$ cat config.mk
export PLATFORM = ihp-sg13g2
export DESIGN_NAME = uart_rx_deserializer_flat
export DESIGN_NICKNAME = d
export VERILOG_FILES = /design/src/rtl/uart_rx_deserializer_pkg.sv /design/src/rtl/uart_rx_deserializer_if.sv /design/src/rtl/uart_rx_deserializer_sampler.sv /design/src/rtl/uart_rx_deserializer.sv /design/src/flat_wrapper.sv
export SDC_FILE = /design/constraint.sdc
export NUM_CORES = 1
export LEC_CHECK = 0
export BUFFER_PORTS_ARGS = -buffer_cell sg13g2_buf_2
export CAP_MARGIN = 10
export CELL_PAD_IN_SITES_DETAIL_PLACEMENT = 0
export CELL_PAD_IN_SITES_GLOBAL_PLACEMENT = 2
export CORE_MARGIN = 20
export CORE_UTILIZATION = 43
export CTS_CLUSTER_SIZE = 6
export DETAILED_ROUTE_END_ITERATION = 12
export PLACE_DENSITY = 0.86
export SLEW_MARGIN = 20
export SYNTH_ARGS = -nofsm -noshare
export SYNTH_HDL_FRONTEND = slang
export SYNTH_SLANG_ARGS = --single-unit
$ cat constraint.sdc
create_clock -name clk -period 2.33 [get_ports clk]
set_clock_uncertainty 0.15 [all_clocks]
set_input_delay 0.233 -clock clk [delete_from_list [all_inputs] [get_ports clk]]
set_output_delay 0.233 -clock clk [all_outputs]
set_load 0.05 [all_outputs]
$ cat src/rtl/uart_rx_deserializer_pkg.sv
// Shared constants, FSM encoding and PRESCALE legalisation for the UART receiver.
// Latency: n/a (declarations only).
// Backpressure: n/a (declarations only).
package uart_rx_deserializer_pkg;

   localparam int DATA_WD    = 8;
   localparam int PRESC_WD   = 6;
   localparam int BIT_CNT_WD = 4;

   localparam logic [PRESC_WD-1:0] PRESC_8  = PRESC_WD'(8);
   localparam logic [PRESC_WD-1:0] PRESC_16 = PRESC_WD'(16);
   localparam logic [PRESC_WD-1:0] PRESC_32 = PRESC_WD'(32);

   typedef enum logic [2:0] {
      ST_IDLE,
      ST_START,
      ST_DATA,
      ST_PARITY,
      ST_STOP
   } rx_state_t;

   // Any ratio other than 16 or 32 falls back to the slowest-safe 8x oversampling.
   function automatic logic [PRESC_WD-1:0] legal_presc(input logic [PRESC_WD-1:0] p);
      return (p == PRESC_16 || p == PRESC_32) ? p : PRESC_8;
   endfunction

endpackage

$ cat src/rtl/uart_rx_deserializer_if.sv
// Serial line, frame configuration and received-byte outputs of the UART receiver.
// Latency: n/a (signal bundle only).
// Backpressure: none; the byte side must accept data_vld whenever it pulses.
interface uart_rx_deserializer_if;
   import uart_rx_deserializer_pkg::*;

   logic                rx_in;
   logic                par_en;
   logic                par_typ;
   logic [PRESC_WD-1:0] prescale;
   logic [DATA_WD-1:0]  p_data;
   logic                data_vld;
   logic                par_err;
   logic                stp_err;
   logic                busy;

   modport master (
      output rx_in, par_en, par_typ, prescale,
      input  p_data, data_vld, par_err, stp_err, busy
   );

   modport slave (
      input  rx_in, par_en, par_typ, prescale,
      output p_data, data_vld, par_err, stp_err, busy
   );

endinterface

$ cat src/rtl/uart_rx_deserializer_sampler.sv
// Per-bit edge counter, frame bit counter and 3-sample majority voter.
// Latency: bit_done asserts combinationally on edge P-1; sampled_bit is valid then.
// Backpressure: none; counting is free-running while the frame is active.
module uart_rx_deserializer_sampler
   import uart_rx_deserializer_pkg::*;
(
   input  logic                  clk,
   input  logic                  rst,
   input  logic                  start,
   input  logic                  run,
   input  logic                  rx_in,
   input  logic [PRESC_WD-1:0]   presc,
   output logic                  sampled_bit,
   output logic                  bit_done,
   output logic [BIT_CNT_WD-1:0] bit_cnt
);

   logic [PRESC_WD-1:0] edge_cnt;
   logic [PRESC_WD-1:0] half;
   logic [PRESC_WD-1:0] presc_m1;
   logic [2:0]          samples;

   assign half        = presc >> 1;
   assign presc_m1    = presc - PRESC_WD'(1);
   assign bit_done    = run && (edge_cnt == presc_m1);
   assign sampled_bit = (samples[0] & samples[1]) |
                        (samples[0] & samples[2]) |
                        (samples[1] & samples[2]);

   // Edge/bit counting; the start-detect cycle was edge 0, so counting resumes at 1.
   always_ff @(posedge clk) begin
      if (rst) begin
         edge_cnt <= '0;
         bit_cnt  <= '0;
         samples  <= '0;
      end else if (start) begin
         edge_cnt <= PRESC_WD'(1);
         bit_cnt  <= '0;
      end else if (run) begin
         if (bit_done) begin
            edge_cnt <= '0;
            bit_cnt  <= bit_cnt + BIT_CNT_WD'(1);
         end else begin
            edge_cnt <= edge_cnt + PRESC_WD'(1);
         end
         if (edge_cnt == half - PRESC_WD'(1)) samples[0] <= rx_in;
         if (edge_cnt == half)                samples[1] <= rx_in;
         if (edge_cnt == half + PRESC_WD'(1)) samples[2] <= rx_in;
      end else begin
         edge_cnt <= '0;
         bit_cnt  <= '0;
      end
   end

endmodule

$ cat src/rtl/uart_rx_deserializer.sv
// UART receiver: oversampled start/data/parity/stop recovery with parity and stop checks.
// Latency: data_vld pulses (10 + par_en) * P clocks after the start edge is seen.
// Backpressure: none; a good byte is presented for one cycle and held in p_data.
module uart_rx_deserializer
   import uart_rx_deserializer_pkg::*;
(
   input logic                   clk,
   input logic                   rst,
   uart_rx_deserializer_if.slave rx_if
);

   rx_state_t             state;
   logic [PRESC_WD-1:0]   presc_q;
   logic                  par_en_q;
   logic                  par_typ_q;
   logic [DATA_WD-1:0]    shift_reg;
   logic                  err_par;
   logic [DATA_WD-1:0]    p_data_q;
   logic                  data_vld_q;
   logic                  par_err_q;
   logic                  stp_err_q;
   logic                  busy_q;
   logic                  start;
   logic                  run;
   logic                  sampled_bit;
   logic                  bit_done;
   logic [BIT_CNT_WD-1:0] bit_cnt;

   assign start = (state == ST_IDLE) && !rx_if.rx_in;
   assign run   = (state != ST_IDLE);

   uart_rx_deserializer_sampler u_sampler (
      .clk         (clk),
      .rst         (rst),
      .start       (start),
      .run         (run),
      .rx_in       (rx_if.rx_in),
      .presc       (presc_q),
      .sampled_bit (sampled_bit),
      .bit_done    (bit_done),
      .bit_cnt     (bit_cnt)
   );

   // Frame FSM with shift register, parity check and registered outputs.
   always_ff @(posedge clk) begin
      if (rst) begin
         state      <= ST_IDLE;
         presc_q    <= PRESC_8;
         par_en_q   <= 1'b0;
         par_typ_q  <= 1'b0;
         shift_reg  <= '0;
         err_par    <= 1'b0;
         p_data_q   <= '0;
         data_vld_q <= 1'b0;
         par_err_q  <= 1'b0;
         stp_err_q  <= 1'b0;
         busy_q     <= 1'b0;
      end else begin
         data_vld_q <= 1'b0;
         case (state)
            ST_IDLE: begin
               if (!rx_if.rx_in) begin
                  state     <= ST_START;
                  busy_q    <= 1'b1;
                  presc_q   <= legal_presc(rx_if.prescale);
                  par_en_q  <= rx_if.par_en;
                  par_typ_q <= rx_if.par_typ;
                  err_par   <= 1'b0;
                  par_err_q <= 1'b0;
                  stp_err_q <= 1'b0;
               end
            end
            ST_START: begin
               if (bit_done) begin
                  if (sampled_bit) begin
                     // Start bit did not hold low through mid-bit: treat as a glitch.
                     state  <= ST_IDLE;
                     busy_q <= 1'b0;
                  end else begin
                     state <= ST_DATA;
                  end
               end
            end
            ST_DATA: begin
               if (bit_done) begin
                  shift_reg <= {sampled_bit, shift_reg[DATA_WD-1:1]};
                  // bit_cnt already counts the start bit, so DATA_WD marks the last data bit.
                  if (bit_cnt == BIT_CNT_WD'(DATA_WD)) begin
                     state <= par_en_q ? ST_PARITY : ST_STOP;
                  end
               end
            end
            ST_PARITY: begin
               if (bit_done) begin
                  err_par <= sampled_bit != (^shift_reg ^ par_typ_q);
                  state   <= ST_STOP;
               end
            end
            ST_STOP: begin
               if (bit_done) begin
                  stp_err_q <= !sampled_bit;
                  par_err_q <= err_par;
                  if (sampled_bit && !err_par) begin
                     p_data_q   <= shift_reg;
                     data_vld_q <= 1'b1;
                  end
                  state  <= ST_IDLE;
                  busy_q <= 1'b0;
               end
            end
            default: begin
               state  <= ST_IDLE;
               busy_q <= 1'b0;
            end
         endcase
      end
   end

   assign rx_if.p_data   = p_data_q;
   assign rx_if.data_vld = data_vld_q;
   assign rx_if.par_err  = par_err_q;
   assign rx_if.stp_err  = stp_err_q;
   assign rx_if.busy     = busy_q;

endmodule

$ cat src/flat_wrapper.sv
// flat-port wrapper written by rule: the top's interface ports become plain ports
module uart_rx_deserializer_flat import uart_rx_deserializer_pkg::*;
  (clk, rst, rx_if_rx_in, rx_if_par_en, rx_if_par_typ, rx_if_prescale, rx_if_p_data, rx_if_data_vld, rx_if_par_err, rx_if_stp_err, rx_if_busy);
  uart_rx_deserializer_if rx_if_i ();
  input logic clk;
  input logic rst;
  input wire logic [$bits(rx_if_i.rx_in)-1:0] rx_if_rx_in;
  input wire logic [$bits(rx_if_i.par_en)-1:0] rx_if_par_en;
  input wire logic [$bits(rx_if_i.par_typ)-1:0] rx_if_par_typ;
  input wire logic [$bits(rx_if_i.prescale)-1:0] rx_if_prescale;
  output wire logic [$bits(rx_if_i.p_data)-1:0] rx_if_p_data;
  output wire logic [$bits(rx_if_i.data_vld)-1:0] rx_if_data_vld;
  output wire logic [$bits(rx_if_i.par_err)-1:0] rx_if_par_err;
  output wire logic [$bits(rx_if_i.stp_err)-1:0] rx_if_stp_err;
  output wire logic [$bits(rx_if_i.busy)-1:0] rx_if_busy;
  assign rx_if_i.rx_in = rx_if_rx_in;
  assign rx_if_i.par_en = rx_if_par_en;
  assign rx_if_i.par_typ = rx_if_par_typ;
  assign rx_if_i.prescale = rx_if_prescale;
  assign rx_if_p_data = rx_if_i.p_data;
  assign rx_if_data_vld = rx_if_i.data_vld;
  assign rx_if_par_err = rx_if_i.par_err;
  assign rx_if_stp_err = rx_if_i.stp_err;
  assign rx_if_busy = rx_if_i.busy;
  uart_rx_deserializer u_core (.clk(clk), .rst(rst), .rx_if(rx_if_i));
endmodule
Yosys cells after proc, flatten, opt, wreduce, memory -nomap -nowiden
Index checks and enable logic that the tools add are counted.

Add/sub/neg operators: 5. Multiply operators: 0. Div/mod/pow operators: 0. Order comparisons: 0. Equality and inequality tests: 19. Shift-type cells: 0. Multiplexer cells: 26. Bitwise gates (word level): 12. Reductions and logical operators: 26.

Operators with widths (count): $mux 3 (7); $eq 6x6->1 (3); $reduce_and 3->1 (6); $pmux 3 s5 (1); $mux 1 (12); $ne 2x1->1 const B (6); $reduce_xor 8->1 (1); $add 5x1->6 const B (1); $add 6x1->6 const B (1); $eq 3x2->1 const B (2); $eq 6x5->1 (1); $eq 6x5->1 const B (1); $eq 6x6->1 const B (1); $mux 6 (1); $not 1->1 (6); $pmux 1 s2 (3); $reduce_and 6->1 (1); $reduce_or 3->1 (2); $sub 5x1->6 const B (1); $sub 6x1->6 const B (1); $reduce_and 5->1 (1); $add 4x1->4 const B (1); $eq 4x4->1 const B (1); $pmux 1 s4 (1); other kinds (17) (26).

Bits in registers: 45. Bits in latches: 0. RAM bits: 0. ROM bits: 0. Input bits: 11. Output and inout port bits: 12. Memories kept: 0.

Depth between registers and ports, before layout
Gate-level depths: netlist of the first run.

Depth after elaboration: 6. Depth in mapped cells: 9. Mapped depth without buffers: 6.

Cells and area by module
A second synthesis of the first run with hierarchy kept.

Cell total of the unflattened synthesis: 294. Area, all modules: 4575.8 um^2.

By module, submodules not included: uart_rx_deserializer (instances 1, cells an instance 159, area an instance 2625.4 um^2, seq. area each 1420.7 um^2); uart_rx_deserializer_sampler (instances 1, cells an instance 135, area an instance 1950.4 um^2, seq. area each 636.9 um^2).

Worst setup path before layout of the first run
OpenSTA, ideal clock, no wires.

Path kind: reg2reg. From: register u_core.presc_q[3]. To: register u_core.p_data_q[6], in the netlist u_core.rx_if.p_data[6]. Library setup time: 0.124 ns. Arrival time: 1.112 ns. Required time: 2.056 ns. Path slack: 0.944 ns. Cell stages (with the launch flop): 9. Clock period less this slack: 1.386 ns. Path through: dfrbpq_1 > buf_16 > nor2_2 > a21oi_2 > nor3_2 > nand4_1 > buf_4 > mux2_1 > nor2b_1.

Word-level cells in the longest chain between the ends: 4.

Ends and longest elaborated chain: from (decl) (RTL line uart_rx_deserializer.sv:13) `logic [PRESC_WD-1:0] presc_q;`; from (signal assigned) (RTL line uart_rx_deserializer.sv:65) `presc_q <= legal_presc(rx_if.prescale);`; $sub 6x1->6 (RTL line uart_rx_deserializer_sampler.sv:24) `assign presc_m1 = presc - PRESC_WD'(1);`; $eq 6x6->1 (RTL line uart_rx_deserializer_sampler.sv:25) `assign bit_done = run && (edge_cnt == presc_m1);`; $logic_and 1x1->1 (RTL line uart_rx_deserializer_sampler.sv:25); $reduce_and 3->1 (no line); to (signal assigned) (RTL line uart_rx_deserializer.sv:104) `p_data_q <= shift_reg;`; to (decl) (RTL line uart_rx_deserializer.sv:18) `logic [DATA_WD-1:0] p_data_q;`.

No other way between the ends. A chain may end at the register's enable or synchronous reset.

Final worst setup path of the first run
From: register u_core.state[0]. To: register u_core.p_data_q[0], in the netlist u_core.rx_if.p_data[0].

Word-level cells in the longest chain between the ends: 3. Elaborated cells on any way between the ends: 4. Classes of those cells: 1 x eq/ne; 3 x reduce/logical.

Ends and longest elaborated chain: from (decl) (RTL line uart_rx_deserializer.sv:12) `rx_state_t state;`; from (signal assigned) (RTL line uart_rx_deserializer.sv:89) `state <= par_en_q ? ST_PARITY : ST_STOP;`; $reduce_bool 3->1 (RTL line uart_rx_deserializer.sv:30) `assign run = (state != ST_IDLE);`; $logic_and 1x1->1 (RTL line uart_rx_deserializer_sampler.sv:25); $reduce_and 3->1 (no line) *.

Mark *: on every way between the ends. The rest lies on a longest branch, timed or not.

==> summary.md, run 1 <==
| Metric | Value |
|---|---|
| RePlAce Congestion | 0.520 |
| Worst hold path type | in2reg |
| Setup crit start kind | flop |
| Critical Path AT | about 1600 ps |
| Metal4 wire len | between 30 and 40 um |
| DRT Metal2 WL | approximately 3400 um |
| Die X | approximately 140 um |
| Metal3 wire len | approximately 3000 um |
| Number of global-route vias before repair | ~1,800 |
| CTS Buffer Depth | 2 |
| Total grt overflow | 0 |
| Slew @ Worst Pin | 337 ps |
| Num CTS Buffers | 9 |
| Slew Limit Fails | 0 |
| DP Wirelength | around 5000 um |
| Max-fanout violation count | 0 |
| Switching share of power | 0.155 |
| CP max FO | 7 |
| R2r startpoint | u_core.state[0]$_SDFFE_PP0P_ |
| MaxCap Viol Count | 0 |
| Fin crit share | 0.726 |
| Initial DRC Count | 90 |
| R2R setup slack | approximately 640 ps |
| Tot GR Track Use | 0.0493 |
| Final Worst Setup Slack | between 600 and 700 ps |
| Worst relative slew slack | 0.865 |
| PD cells | 287 nW/um2 |
| Leak pwr | between 200 and 300 nW |
| Synth Instances | between 200 and 250 |
| TritonCTS clock tree | done |
| Remaining antenna violation count | 0 |
| IO Pins | 23 |
| Clock power frac | 0.236 |
| Required time of the critical path | 2280 ps |
| Maximum VDD drop | 5.30 mV |
| Critical Path Start | u_core.state[0]$_SDFFE_PP0P_ |
| Final min period | 1690 ps |
| R2R depth | 8 |
| CP Capture Point | u_core.rx_if.p_data[0]$_SDFFE_PP0P_ |
| Global-route wire length before repair | about 11,000 um |
| Skew-Pair Late Insertion Delay | about 230 ps |
| FILL cells | between 500 and 600 |
| Effective utilization at floorplan | 0.447 |
| DRT Pass-1 Iters | 5 |
| Synth top area share | 0.500 |
| Yosys cell types | 29 |
| NetSw | approximately 0.21 mW |
| Num tapcells | 0 |
| Status | complete, no violations |
| Commonest cells after routing, fill and taps aside | dfrbpq_1, tiehi, nor2b_1, buf_2, mux2_1 |
| Share of cells above drive strength 1 | 0.121 |
| Area leader, netlist | dfrbpq_1 |
| Vias/cell | approximately 5.2 |
| Power share of the combinational group | 0.040 |
| Avg Cell Area, Syn | between 15 and 20 um2 |
| Core area | around 9000 um2 |
| Final WL | between 6000 and 7000 um |
| Crit Reg-Reg Endpoint | u_core.rx_if.p_data[0]$_SDFFE_PP0P_ |
| Nets | approximately 310 |
| Int Pwr | 1.15 mW |
| DIE HEIGHT | around 140 um |
| RSZ-0062 raised after global routing | false |
| Setup crit end kind | flop |
| Port buffer count | 22 |
| P&R area growth vs syn | 14.8% |
| Setup Viol. Count Final | 0 |
| Antenna fix cells | 0 |
| FMAX | between 500 and 600 MHz |
| Sequential-to-total area share from yosys stat | 0.500 |
| Crit path kind | reg2reg |
| Sum of negative setup slack | 0 ps |
| Top post-synthesis cells by area | dfrbpq_1, mux2_1, xnor2_1, nor2b_1, nor2_1 |
| Power share of the sequential group | 0.724 |
| Largest net degree at the start of global routing | 9 |
| H-Tree Depth | 3 |
| Core Rows | 25 |
| Clock Sinks | 42 |
| Post-Synthesis Cell Area | 4120 um2 |
| # DRC | 0 |
| Hold Vio Cnt, Final | 0 |
| Sequential cell area | 2060 um2 |
| Full die area | about 19,000 um2 |
| YS warnings | 1 |
| Total number of vias | between 1,500 and 2,000 |
| Multi-input gate area | 1870 um2 |
| Clock-pin slew on the worst setup and hold paths | about 50 ps |
| WL/cell | around 21 um |
| Root buffer cell | buf_4 |
| Initial antenna violation count | 0 |
| Synth Register Bits | 42 |
| Pre-CTS setup slack | 655 ps |
==> stage by stage <==
stage	instances	total power [mW]	hold slack, ps	cell area [um2]	util
after global placement	291	1.05	151	4550	0.494
after detailed placement	291	1.05	156	4550	0.494
final	307	1.36	28.4	4730	0.513
after global routing	307	1.41	5.00	4730	0.513
after CTS	306	1.37	4.36	4710	0.512
after floorplan	268	1.03	136	4420	-
==> cell usage after synthesis <==
library cell,count
buf_1,5
or3_1,1
and2_1,5
a21o_1,1
xor2_1,8
buf_16,1
mux2_1,21
a21oi_2,1
nand3_1,10
tiehi,1
nand4_1,10
buf_4,5
mux2_2,1
dfrbpq_1,42
nor2b_1,22
o21ai_1,3
nor4_1,5
a22oi_1,1
inv_1,5
or4_1,1
nand2_1,13
nor3_2,3
nor2_2,1
or2_1,5
a21oi_1,11
nand2b_1,8
nor3_1,4
nor2_1,17
xnor2_1,16
==> power by group through the flow <==
stage                     clock network, mW  registers [mW]  logic, mW
after floorplan                           0           0.996     0.0366
after global placement                    0           0.996     0.0533
after detailed placement                  0           0.996     0.0533
after CTS                             0.339           0.982     0.0536
after global routing                  0.366           0.982     0.0621
final                                 0.320           0.983     0.0549
==> cells by family after synthesis <==
logic type,after synthesis,synth area share
xor gates and xnor gates,24,0.0846
buffers and inverters,16,0.0441
DFF,42,0.500
AOI/OAI and AO/OA,17,0.0401
and+or+nand+nor,105,0.233
other,1,0.00176
muxes,22,0.0974
==> area by class of cell <==
cell class,count,area share
flip-flops and latches,42,0.435
multi-input cells,168,0.396
tie cells,42,0.0645
repair buffers,35,0.0641
clock buffers,9,0.0276
clock inverters,6,0.00691
inverters,5,0.00576
==> worst min path at each step <==
stage                                      start                                 to  depth (start not counted)
6_report                           rx_if_par_typ      u_core.par_typ_q$_SDFFE_PP0P_                          3
2_1_floorplan       u_core.par_en_q$_SDFFE_PP0P_       u_core.par_en_q$_SDFFE_PP0P_                          2
5_1_grt                            rx_if_par_typ      u_core.par_typ_q$_SDFFE_PP0P_                          3
3_5_place_dp       u_core.par_typ_q$_SDFFE_PP0P_      u_core.par_typ_q$_SDFFE_PP0P_                          2
3_3_place_gp   u_core.rx_if.stp_err$_SDFFE_PP0P_  u_core.rx_if.stp_err$_SDFFE_PP0P_                          2
4_1_cts                                      rst   u_core.shift_reg[7]$_SDFFE_PP0P_                          2
==> per-layer routing <==
metal	up-vias	share of wire	global-route usage
Metal2	672	0.53	0.121
Metal1	919	-	-
Metal4	2	0.0055	0
Metal5	-	0.00094	0
Metal3	7	0.47	0.0812
==> worst max-delay path, cell delays in order, from the launching register on <==
cell and delay (ps):
dfrbpq_1 220, buf_1 130, nor2_1 100, nand2_1 100, nor2_1 100, nand4_1 290, buf_1 230, mux2_1 170
nor2b_1 80
==> repair_timing <==
action,in CTS,in global routing
gates resized for setup,0,0
setup buffers,0,0
endpoints found under the setup margin,0,0
hold buffers,0,1
endpoints found under the hold margin,0,1
(Power assumes the default switching activity.)
==> run 2: changes to the inputs <==
--- a/config.mk
+++ b/config.mk
@@ -10,10 +10,10 @@
 export CELL_PAD_IN_SITES_DETAIL_PLACEMENT = 0
 export CELL_PAD_IN_SITES_GLOBAL_PLACEMENT = 2
 export CORE_MARGIN = 20
-export CORE_UTILIZATION = 43
+export CORE_UTILIZATION = 36
 export CTS_CLUSTER_SIZE = 6
 export DETAILED_ROUTE_END_ITERATION = 12
-export PLACE_DENSITY = 0.86
+export PLACE_DENSITY = 0.77
 export SLEW_MARGIN = 20
 export SYNTH_ARGS = -nofsm -noshare
 export SYNTH_HDL_FRONTEND = slang
==> constraint.sdc (replaced) <==
create_clock -name clk -period 1.43 [get_ports clk]
set_clock_uncertainty 0.15 [all_clocks]
set_input_delay 0.143 -clock clk [delete_from_list [all_inputs] [get_ports clk]]
set_output_delay 0.143 -clock clk [all_outputs]
set_load 0.05 [all_outputs]
==> summary.md, run 2 (synthesis gave the netlist of run 1 again) <==
| Metric | Value |
|---|---|
| Pre-CTS setup slack | -39.1 ps (-694 ps) |
| Setup Viol. Count Final | 0 (unchanged) |
| WHS Path Cells | 4 (+1) |
| FMAX | 700 MHz (+18%) |
| Required time of the critical path | 1390 ps (-890 ps) |
| Worst hold path type | in2reg |
| Leak pwr | 378 nW (+28%) |
| CTS Buffer Depth | 2 (unchanged) |
| WL/cell | 19.7 um (-5.9%) |
| Int Pwr | 1.88 mW (+64%) |
| Switching share of power | 0.157 (+0.00228) |
| Num CTS Buffers | 9 (unchanged) |
| Remaining antenna violation count | 0 (unchanged) |
| Num tapcells | 0 (unchanged) |
| Die X | 147 um (+6.6%) |
| Slew Limit Fails | 0 (unchanged) |
| Tot GR Track Use | 0.0445 (-0.00478) |
| Core area | 10,900 um2 (+18%) |
| Fin crit share | 0.999 (+0.274) |
| Antenna fix cells | 0 (unchanged) |
| CP max FO | 5 (-2) |
| Clock Sinks | 42 (unchanged) |
| R2r startpoint | u_core.presc_q[3]$_SDFFE_PP1P_ |
| Initial antenna violation count | 0 (unchanged) |
| Clock-pin slew on the worst setup and hold paths | 50 ps (about the same) |
| Crit Reg-Reg Endpoint | u_core.rx_if.p_data[6]$_SDFFE_PP0P_ |
| Finished Layout Cells | 335 (+9.1%) |
| Final Worst Setup Slack | 0.718 ps (-638 ps) |
| Setup crit end kind | flop |
| Commonest cells after routing, fill and taps aside | tiehi, dfrbpq_1, buf_2, buf_1 |
| Largest net degree at the start of global routing | 9 (unchanged) |
| Hold Vio Cnt, Final | 0 (unchanged) |
| Vias/cell | 4.99 (-4.2%) |
| FILL cells | 674 (+25%) |
| NetSw | 0.351 mW (+67%) |
| Share of cells above drive strength 1 | 0.170 (+0.0496) |
| Hold path startpoint | rx_if_prescale[3] |
| IO Pins | 23 (unchanged) |
| Crit path kind | reg2reg |
| Maximum VDD drop | 3.16 mV (-40%) |
| Core Rows | 27 (+8.0%) |
| R2R depth | 8 (unchanged) |
| Effective utilization at floorplan | 0.379 (-0.0686) |
| TritonCTS clock tree | done |
| Setup crit start kind | flop |
| R2R setup slack | 0.7 ps (-640 ps) |
| Status | complete, no violations |
| Clock power frac | 0.236 (about the same) |
| RSZ-0062 raised after global routing | true |
| Worst relative slew slack | 0.891 (+0.0257) |
| Final WL | 6580 um (+2.7%) |
| # DRC | 0 (unchanged) |
| Power share of the sequential group | 0.716 (-0.008) |
| Hold EP | u_core.presc_q[5]$_SDFFE_PP0P_ |
| Max-fanout violation count | 0 (unchanged) |
| Final Core Density | 0.468 (-0.0454) |
| Initial DRC Count | 66 (-27%) |
| Skew-Pair Late Insertion Delay | 230 ps (about the same) |
| DP Wirelength | 5080 um (+4.3%) |
| Nets | 342 (+8.9%) |
| Commonest non-fill, non-tap cell in the layout | tiehi |
| Slew @ Worst Pin | 273 ps (-64.5 ps) |
| DRT Pass-1 Iters | 4 (-1) |
| Power share of the combinational group | 0.048 (+0.008) |
| DIE HEIGHT | 147 um (+6.6%) |
| Global-route wire length before repair | 10,700 um (+1.2%) |
| Full die area | 21,600 um2 (+14%) |
| Port buffer count | 22 (unchanged) |
| RePlAce Congestion | 0.474 (-8.9%) |
| PD cells | 439 nW/um2 (+53%) |
| H-Tree Depth | 3 (unchanged) |
| MaxCap Viol Count | 0 (unchanged) |
| Number of global-route vias before repair | 1,812 (+3.5%) |
| Total grt overflow | 0 (unchanged) |
| Sum of negative setup slack | 0 ps (unchanged) |
| Critical Path AT | 1390 ps (-250 ps) |
| Final min period | 1430 ps (-262 ps) |
| Root buffer cell | buf_4 |
| P&R area growth vs syn | 23.6% |
| Post-placement cell count | 308 (+5.8%) |
| Total number of vias | 1,672 (+4.5%) |
run 2: per-layer routing:
layer	part of all wire	up-vias	wire (um)	GRT usage
Metal1	-	973	-	-
Metal2	0.53	693	3510	0.108
Metal3	0.46	6	3060	0.0743
Metal4	0.0026	0	17	0
Metal5	0	-	0	0
run 2: power groups by stage:
stage / clock (mW) / combinational [mW] / sequential, mW
2_1_floorplan: 0 / 0.0596 / 1.62
3_3_place_gp: 0 / 0.0929 / 1.62
3_5_place_dp: 0 / 0.0928 / 1.62
4_1_cts: 0.549 / 0.105 / 1.60
5_1_grt: 0.591 / 0.119 / 1.60
6_report: 0.528 / 0.106 / 1.60
run 2: per-stage QoR:
stage          area, um2  hold WS [ps]  power [mW]
2_1_floorplan       4420          98.8        1.68
3_3_place_gp        4690           154        1.71
3_5_place_dp        4690           157        1.71
4_1_cts             5000          3.11        2.25
5_1_grt             5090          33.6        2.31
6_report            5090          20.4        2.24
run 2: area by class of cell:
| class | instances | area (um2) | share of cell area |
|---|---|---|---|
| Clock inverter | 6 | 32.7 | 0.00641 |
| Sequential cell | 42 | 2070 | 0.406 |
| Timing Repair Buffer | 63 | 640 | 0.126 |
| Multi-Input combinational cell | 168 | 1890 | 0.371 |
| Clock buffer | 9 | 131 | 0.0257 |
| Tie cell | 42 | 305 | 0.0599 |
| Inverter | 5 | 27.2 | 0.00535 |
run 2: how the worst max path moves through the flow:
stage	from	endpoint	cells after the start
2_1_floorplan	u_core.presc_q[3]$_SDFFE_PP1P_	u_core.rx_if.p_data[6]$_SDFFE_PP0P_	8
3_3_place_gp	u_core.presc_q[3]$_SDFFE_PP1P_	u_core.rx_if.p_data[0]$_SDFFE_PP0P_	8
3_5_place_dp	u_core.presc_q[3]$_SDFFE_PP1P_	u_core.rx_if.p_data[1]$_SDFFE_PP0P_	8
4_1_cts	u_core.state[1]$_SDFFE_PP0P_	u_core.rx_if.p_data[1]$_SDFFE_PP0P_	8
5_1_grt	u_core.presc_q[5]$_SDFFE_PP0P_	u_core.state[1]$_SDFFE_PP0P_	9
6_report	u_core.presc_q[3]$_SDFFE_PP1P_	u_core.rx_if.p_data[6]$_SDFFE_PP0P_	8
run 2: repair_timing:
| item | 4_1_cts | 5_1_grt |
|---|---|---|
| setup endpoints to repair | 4 | 19 |
| setup buffers | 2 | 4 |
| resized for setup | 4 | 14 |
| hold buffers | 7 | 0 |
| cloned | 0 | 0 |
| pin swaps | 3 | 9 |
| endpoints found under the hold margin | 8 | 0 |
run 2: critical path, stage by stage, from the launching register on:
cell	delay (ps)
dfrbpq_2	230
buf_2	100
nand3_1	70
nand3_1	100
nand4_1	210
buf_4	140
buf_4	80
mux2_1	130
nor2b_2	100
==> run 3: changes to the inputs <==
--- a/config.mk
+++ b/config.mk
@@ -13,8 +13,8 @@
 export CORE_UTILIZATION = 36
 export CTS_CLUSTER_SIZE = 6
 export DETAILED_ROUTE_END_ITERATION = 12
-export PLACE_DENSITY = 0.77
-export SLEW_MARGIN = 20
+export PLACE_DENSITY = 0.79
 export SYNTH_ARGS = -nofsm -noshare
 export SYNTH_HDL_FRONTEND = slang
+export SYNTH_HIERARCHICAL = 1
 export SYNTH_SLANG_ARGS = --single-unit
==> summary.md, run 3 <==
| Metric | Value |
|---|---|
| CP max stage delay | 200 ps (-30 ps) |
| Total number of vias | 2,186 (+31%) |
| Critical Path AT | 1710 ps (+320 ps) |
| Metal4 wire len | 18 um (+5.9%) |
| Effective utilization at floorplan | 0.372 (-0.00706) |
| Post-placement cell count | 404 (+31%) |
| Avg Cell Area, Syn | 15.6 um2 (-14%) |
| Initial antenna violation count | 0 (unchanged) |
| Setup crit end kind | flop |
| Synth Register Bits | 42 (unchanged) |
| Power share of the combinational group | 0.067 (+0.019) |
| WL/cell | 19.7 um (+0.46%) |
| Yosys cell types | 35 (+21%) |
| Crit path kind | reg2reg |
| Setup Viol. Count Final | 25 (+25) |
| Pre-CTS setup slack | -298 ps (-259 ps) |
| Maximum VDD drop | 4.62 mV (+46%) |
| Skew-Pair Late Insertion Delay | 230 ps (about the same) |
| Primary FF master, synth | dfrbpq_1 |
| Nets | 440 (+29%) |
| Vias/cell | 5.05 (+1.2%) |
| Clock power frac | 0.230 (-0.006) |
| Core area | 12,300 um2 (+13%) |
| Share of cells above drive strength 1 | 0.178 (+0.00768) |
| Area leader, netlist | dfrbpq_1 |
| Clock Sinks | 42 (unchanged) |
| Worst relative slew slack | 0.886 (-0.00526) |
| DRT Metal2 WL | 4490 um (+28%) |
| Cell with the most instances after synthesis | dfrbpq_1 |
| Status | complete, but fails checks |
| Remaining antenna violation count | 0 (unchanged) |
| CP cell instances | or4_1 -> o21ai_1 -> nand4_1 -> nor3_2 -> nor2b_2 -> nand2_2 -> nor3_2 -> buf_2 -> buf_8 -> nand2_2 -> a21oi_2 |
| Crit-path slowest cell | or4_1 |
| Sum of negative setup slack | -6420 ps (-6420 ps) |
| DRT Pass-1 Iters | 4 (unchanged) |
| Full die area | 23,300 um2 (+8.0%) |
| Switching share of power | 0.166 (+0.00931) |
| Top cells by instance count after synthesis | dfrbpq_1, nand2_1, a21oi_1, xnor2_1 |
| Failing checks | negative setup slack |
| Finished Layout Cells | 433 (+29%) |
| Hold Vio Cnt, Final | 0 (unchanged) |
| Commonest non-fill, non-tap cell in the layout | tiehi |
| Setup crit start kind | flop |
| Total grt overflow | 0 (unchanged) |
| Synth Instances | 294 (+30%) |
| Number of global-route vias before repair | 2,372 (+31%) |
| NetSw | 0.379 mW (+7.8%) |
| Slew @ Worst Pin | 286 ps (+13.2 ps) |
| Top post-synthesis cells by area | dfrbpq_1, xnor2_1, a21oi_1, nand2_1, nand2b_1 |
| Antenna fix cells | 0 (unchanged) |
| Worst hold path type | in2reg |
| MaxCap Viol Count | 0 (unchanged) |
| Global-route wire length before repair | 13,900 um (+30%) |
| Root buffer cell | buf_4 |
| Final Worst Setup Slack | -325 ps (-326 ps) |
| Sequential-to-total area share from yosys stat | 0.450 (-0.0499) |
| DIE HEIGHT | 153 um (+3.9%) |
| Die X | 153 um (+3.9%) |
| Final min period | 1750 ps (+326 ps) |
| Tot GR Track Use | 0.0511 (+0.00660) |
| RSZ-0062 raised after global routing | true |
| Core Rows | 29 (+7.4%) |
| Port buffer count | 22 (unchanged) |
| Leak pwr | 420 nW (+11%) |
| DP Wirelength | 6580 um (+29%) |
| Fin crit share | 1.23 (+0.228) |
| Commonest cells after routing, fill and taps aside | tiehi, dfrbpq_1, buf_1, nand2_1, buf_2 |
| RePlAce Congestion | 0.494 (+4.2%) |
| H-Tree Depth | 3 (unchanged) |
| Power share of the sequential group | 0.703 (-0.013) |
| Post-Synthesis Cell Area | 4580 um2 (+11%) |
| Initial DRC Count | 91 (+38%) |
| Slew Limit Fails | 0 (unchanged) |
| Num CTS Buffers | 9 (unchanged) |
| TritonCTS clock tree | done |
| Int Pwr | 1.90 mW (+0.68%) |
| Clock-pin slew on the worst setup and hold paths | 40 ps (about the same) |
| Metal3 wire len | 4040 um (+32%) |
| CP max FO | 6 (+1) |
| CTS Buffer Depth | 2 (unchanged) |
| P&R area growth vs syn | 28.6% |
| Top Layer Used | Metal4 |
| # DRC | 0 (unchanged) |
| Max-fanout violation count | 0 (unchanged) |
| Final WL | 8550 um (+30%) |
| Synth top area share | 0.450 (-0.0499) |
| Required time of the critical path | 1390 ps (about the same) |
| YS warnings | 5 (+4) |
| PD cells | 387 nW/um2 (-12%) |
| IO Pins | 23 (unchanged) |
| Num tapcells | 0 (unchanged) |
| Largest net degree at the start of global routing | 11 (+2) |
| FMAX | 570 MHz (-19%) |
[run 3: worst paths after layout]
path                                           from                                  end  slack (ps)  depth (start not counted)
hold / removal                    rx_if_prescale[1]       u_core/presc_q[5]$_SDFFE_PP0P_          10                          4
hold reg to reg   u_core/rx_if.stp_err$_SDFFE_PP0P_    u_core/rx_if.stp_err$_SDFFE_PP0P_         160                          2
setup / recovery     u_core/presc_q[3]$_SDFFE_PP1P_  u_core/rx_if.p_data[4]$_SDFFE_PP0P_        -320                         11
setup reg to reg     u_core/presc_q[3]$_SDFFE_PP1P_  u_core/rx_if.p_data[4]$_SDFFE_PP0P_        -320                         11
[run 3: through the flow]
step	total power, mW	hold WS, ps	util	area, um2
4_1_cts	2.29	5.46	0.467	5740
6_report	2.28	11.0	0.478	5880
2_1_floorplan	1.71	45.7	-	4980
3_5_place_dp	1.75	146	0.440	5420
5_1_grt	2.36	6.99	0.478	5880
3_3_place_gp	1.75	146	0.440	5420
[run 3: per-layer routing]
layer | vias up | global-route usage
Metal2 | 924 | 0.117
Metal4 | 0 | 0
Metal1 | 1252 | -
Metal5 | - | 0
Metal3 | 10 | 0.0905
[run 3: critical path: cells and delay by family (launching register included)]
family	cells	cell delay [ps]
flip-flops	1	190
buffers and inverters	2	200
AO/OA/AOI/OAI	2	190
AND/OR/NAND/NOR	7	900
[run 3: power by group through the flow]
stage | registers, mW | logic [mW] | clock network, mW
floorplan | 1.63 | 0.0803 | 0
global placement | 1.62 | 0.133 | 0
detailed placement | 1.62 | 0.133 | 0
CTS | 1.60 | 0.146 | 0.542
global route | 1.60 | 0.172 | 0.585
finish | 1.60 | 0.152 | 0.523
[run 3: layout make-up]
cell class              instances  area, um2
fillers                       764       6430
multi-input cells             225       2390
flip-flops and latches         42       2060
repair buffers                 82        789
tie cells                      57        414
clock buffers                   9        131
inverters                      12       67.1
clock inverters                 6       32.7
[run 3: timing repair]
action,CTS,global route
gates resized for setup,7,21
endpoints found under the hold margin,5,0
pin swaps,3,16
endpoints found under the setup margin,34,31
hold buffers,6,0
setup buffers,5,6
[run 3: cell families after synthesis]
group | synth area share
AOI/OAI and AO/OA | 0.103
xor gates and xnor gates | 0.0888
buffers and inverters | 0.0432
DFF | 0.450
muxes | 0.0317
other | 0.00476
and+or+nand+nor | 0.278
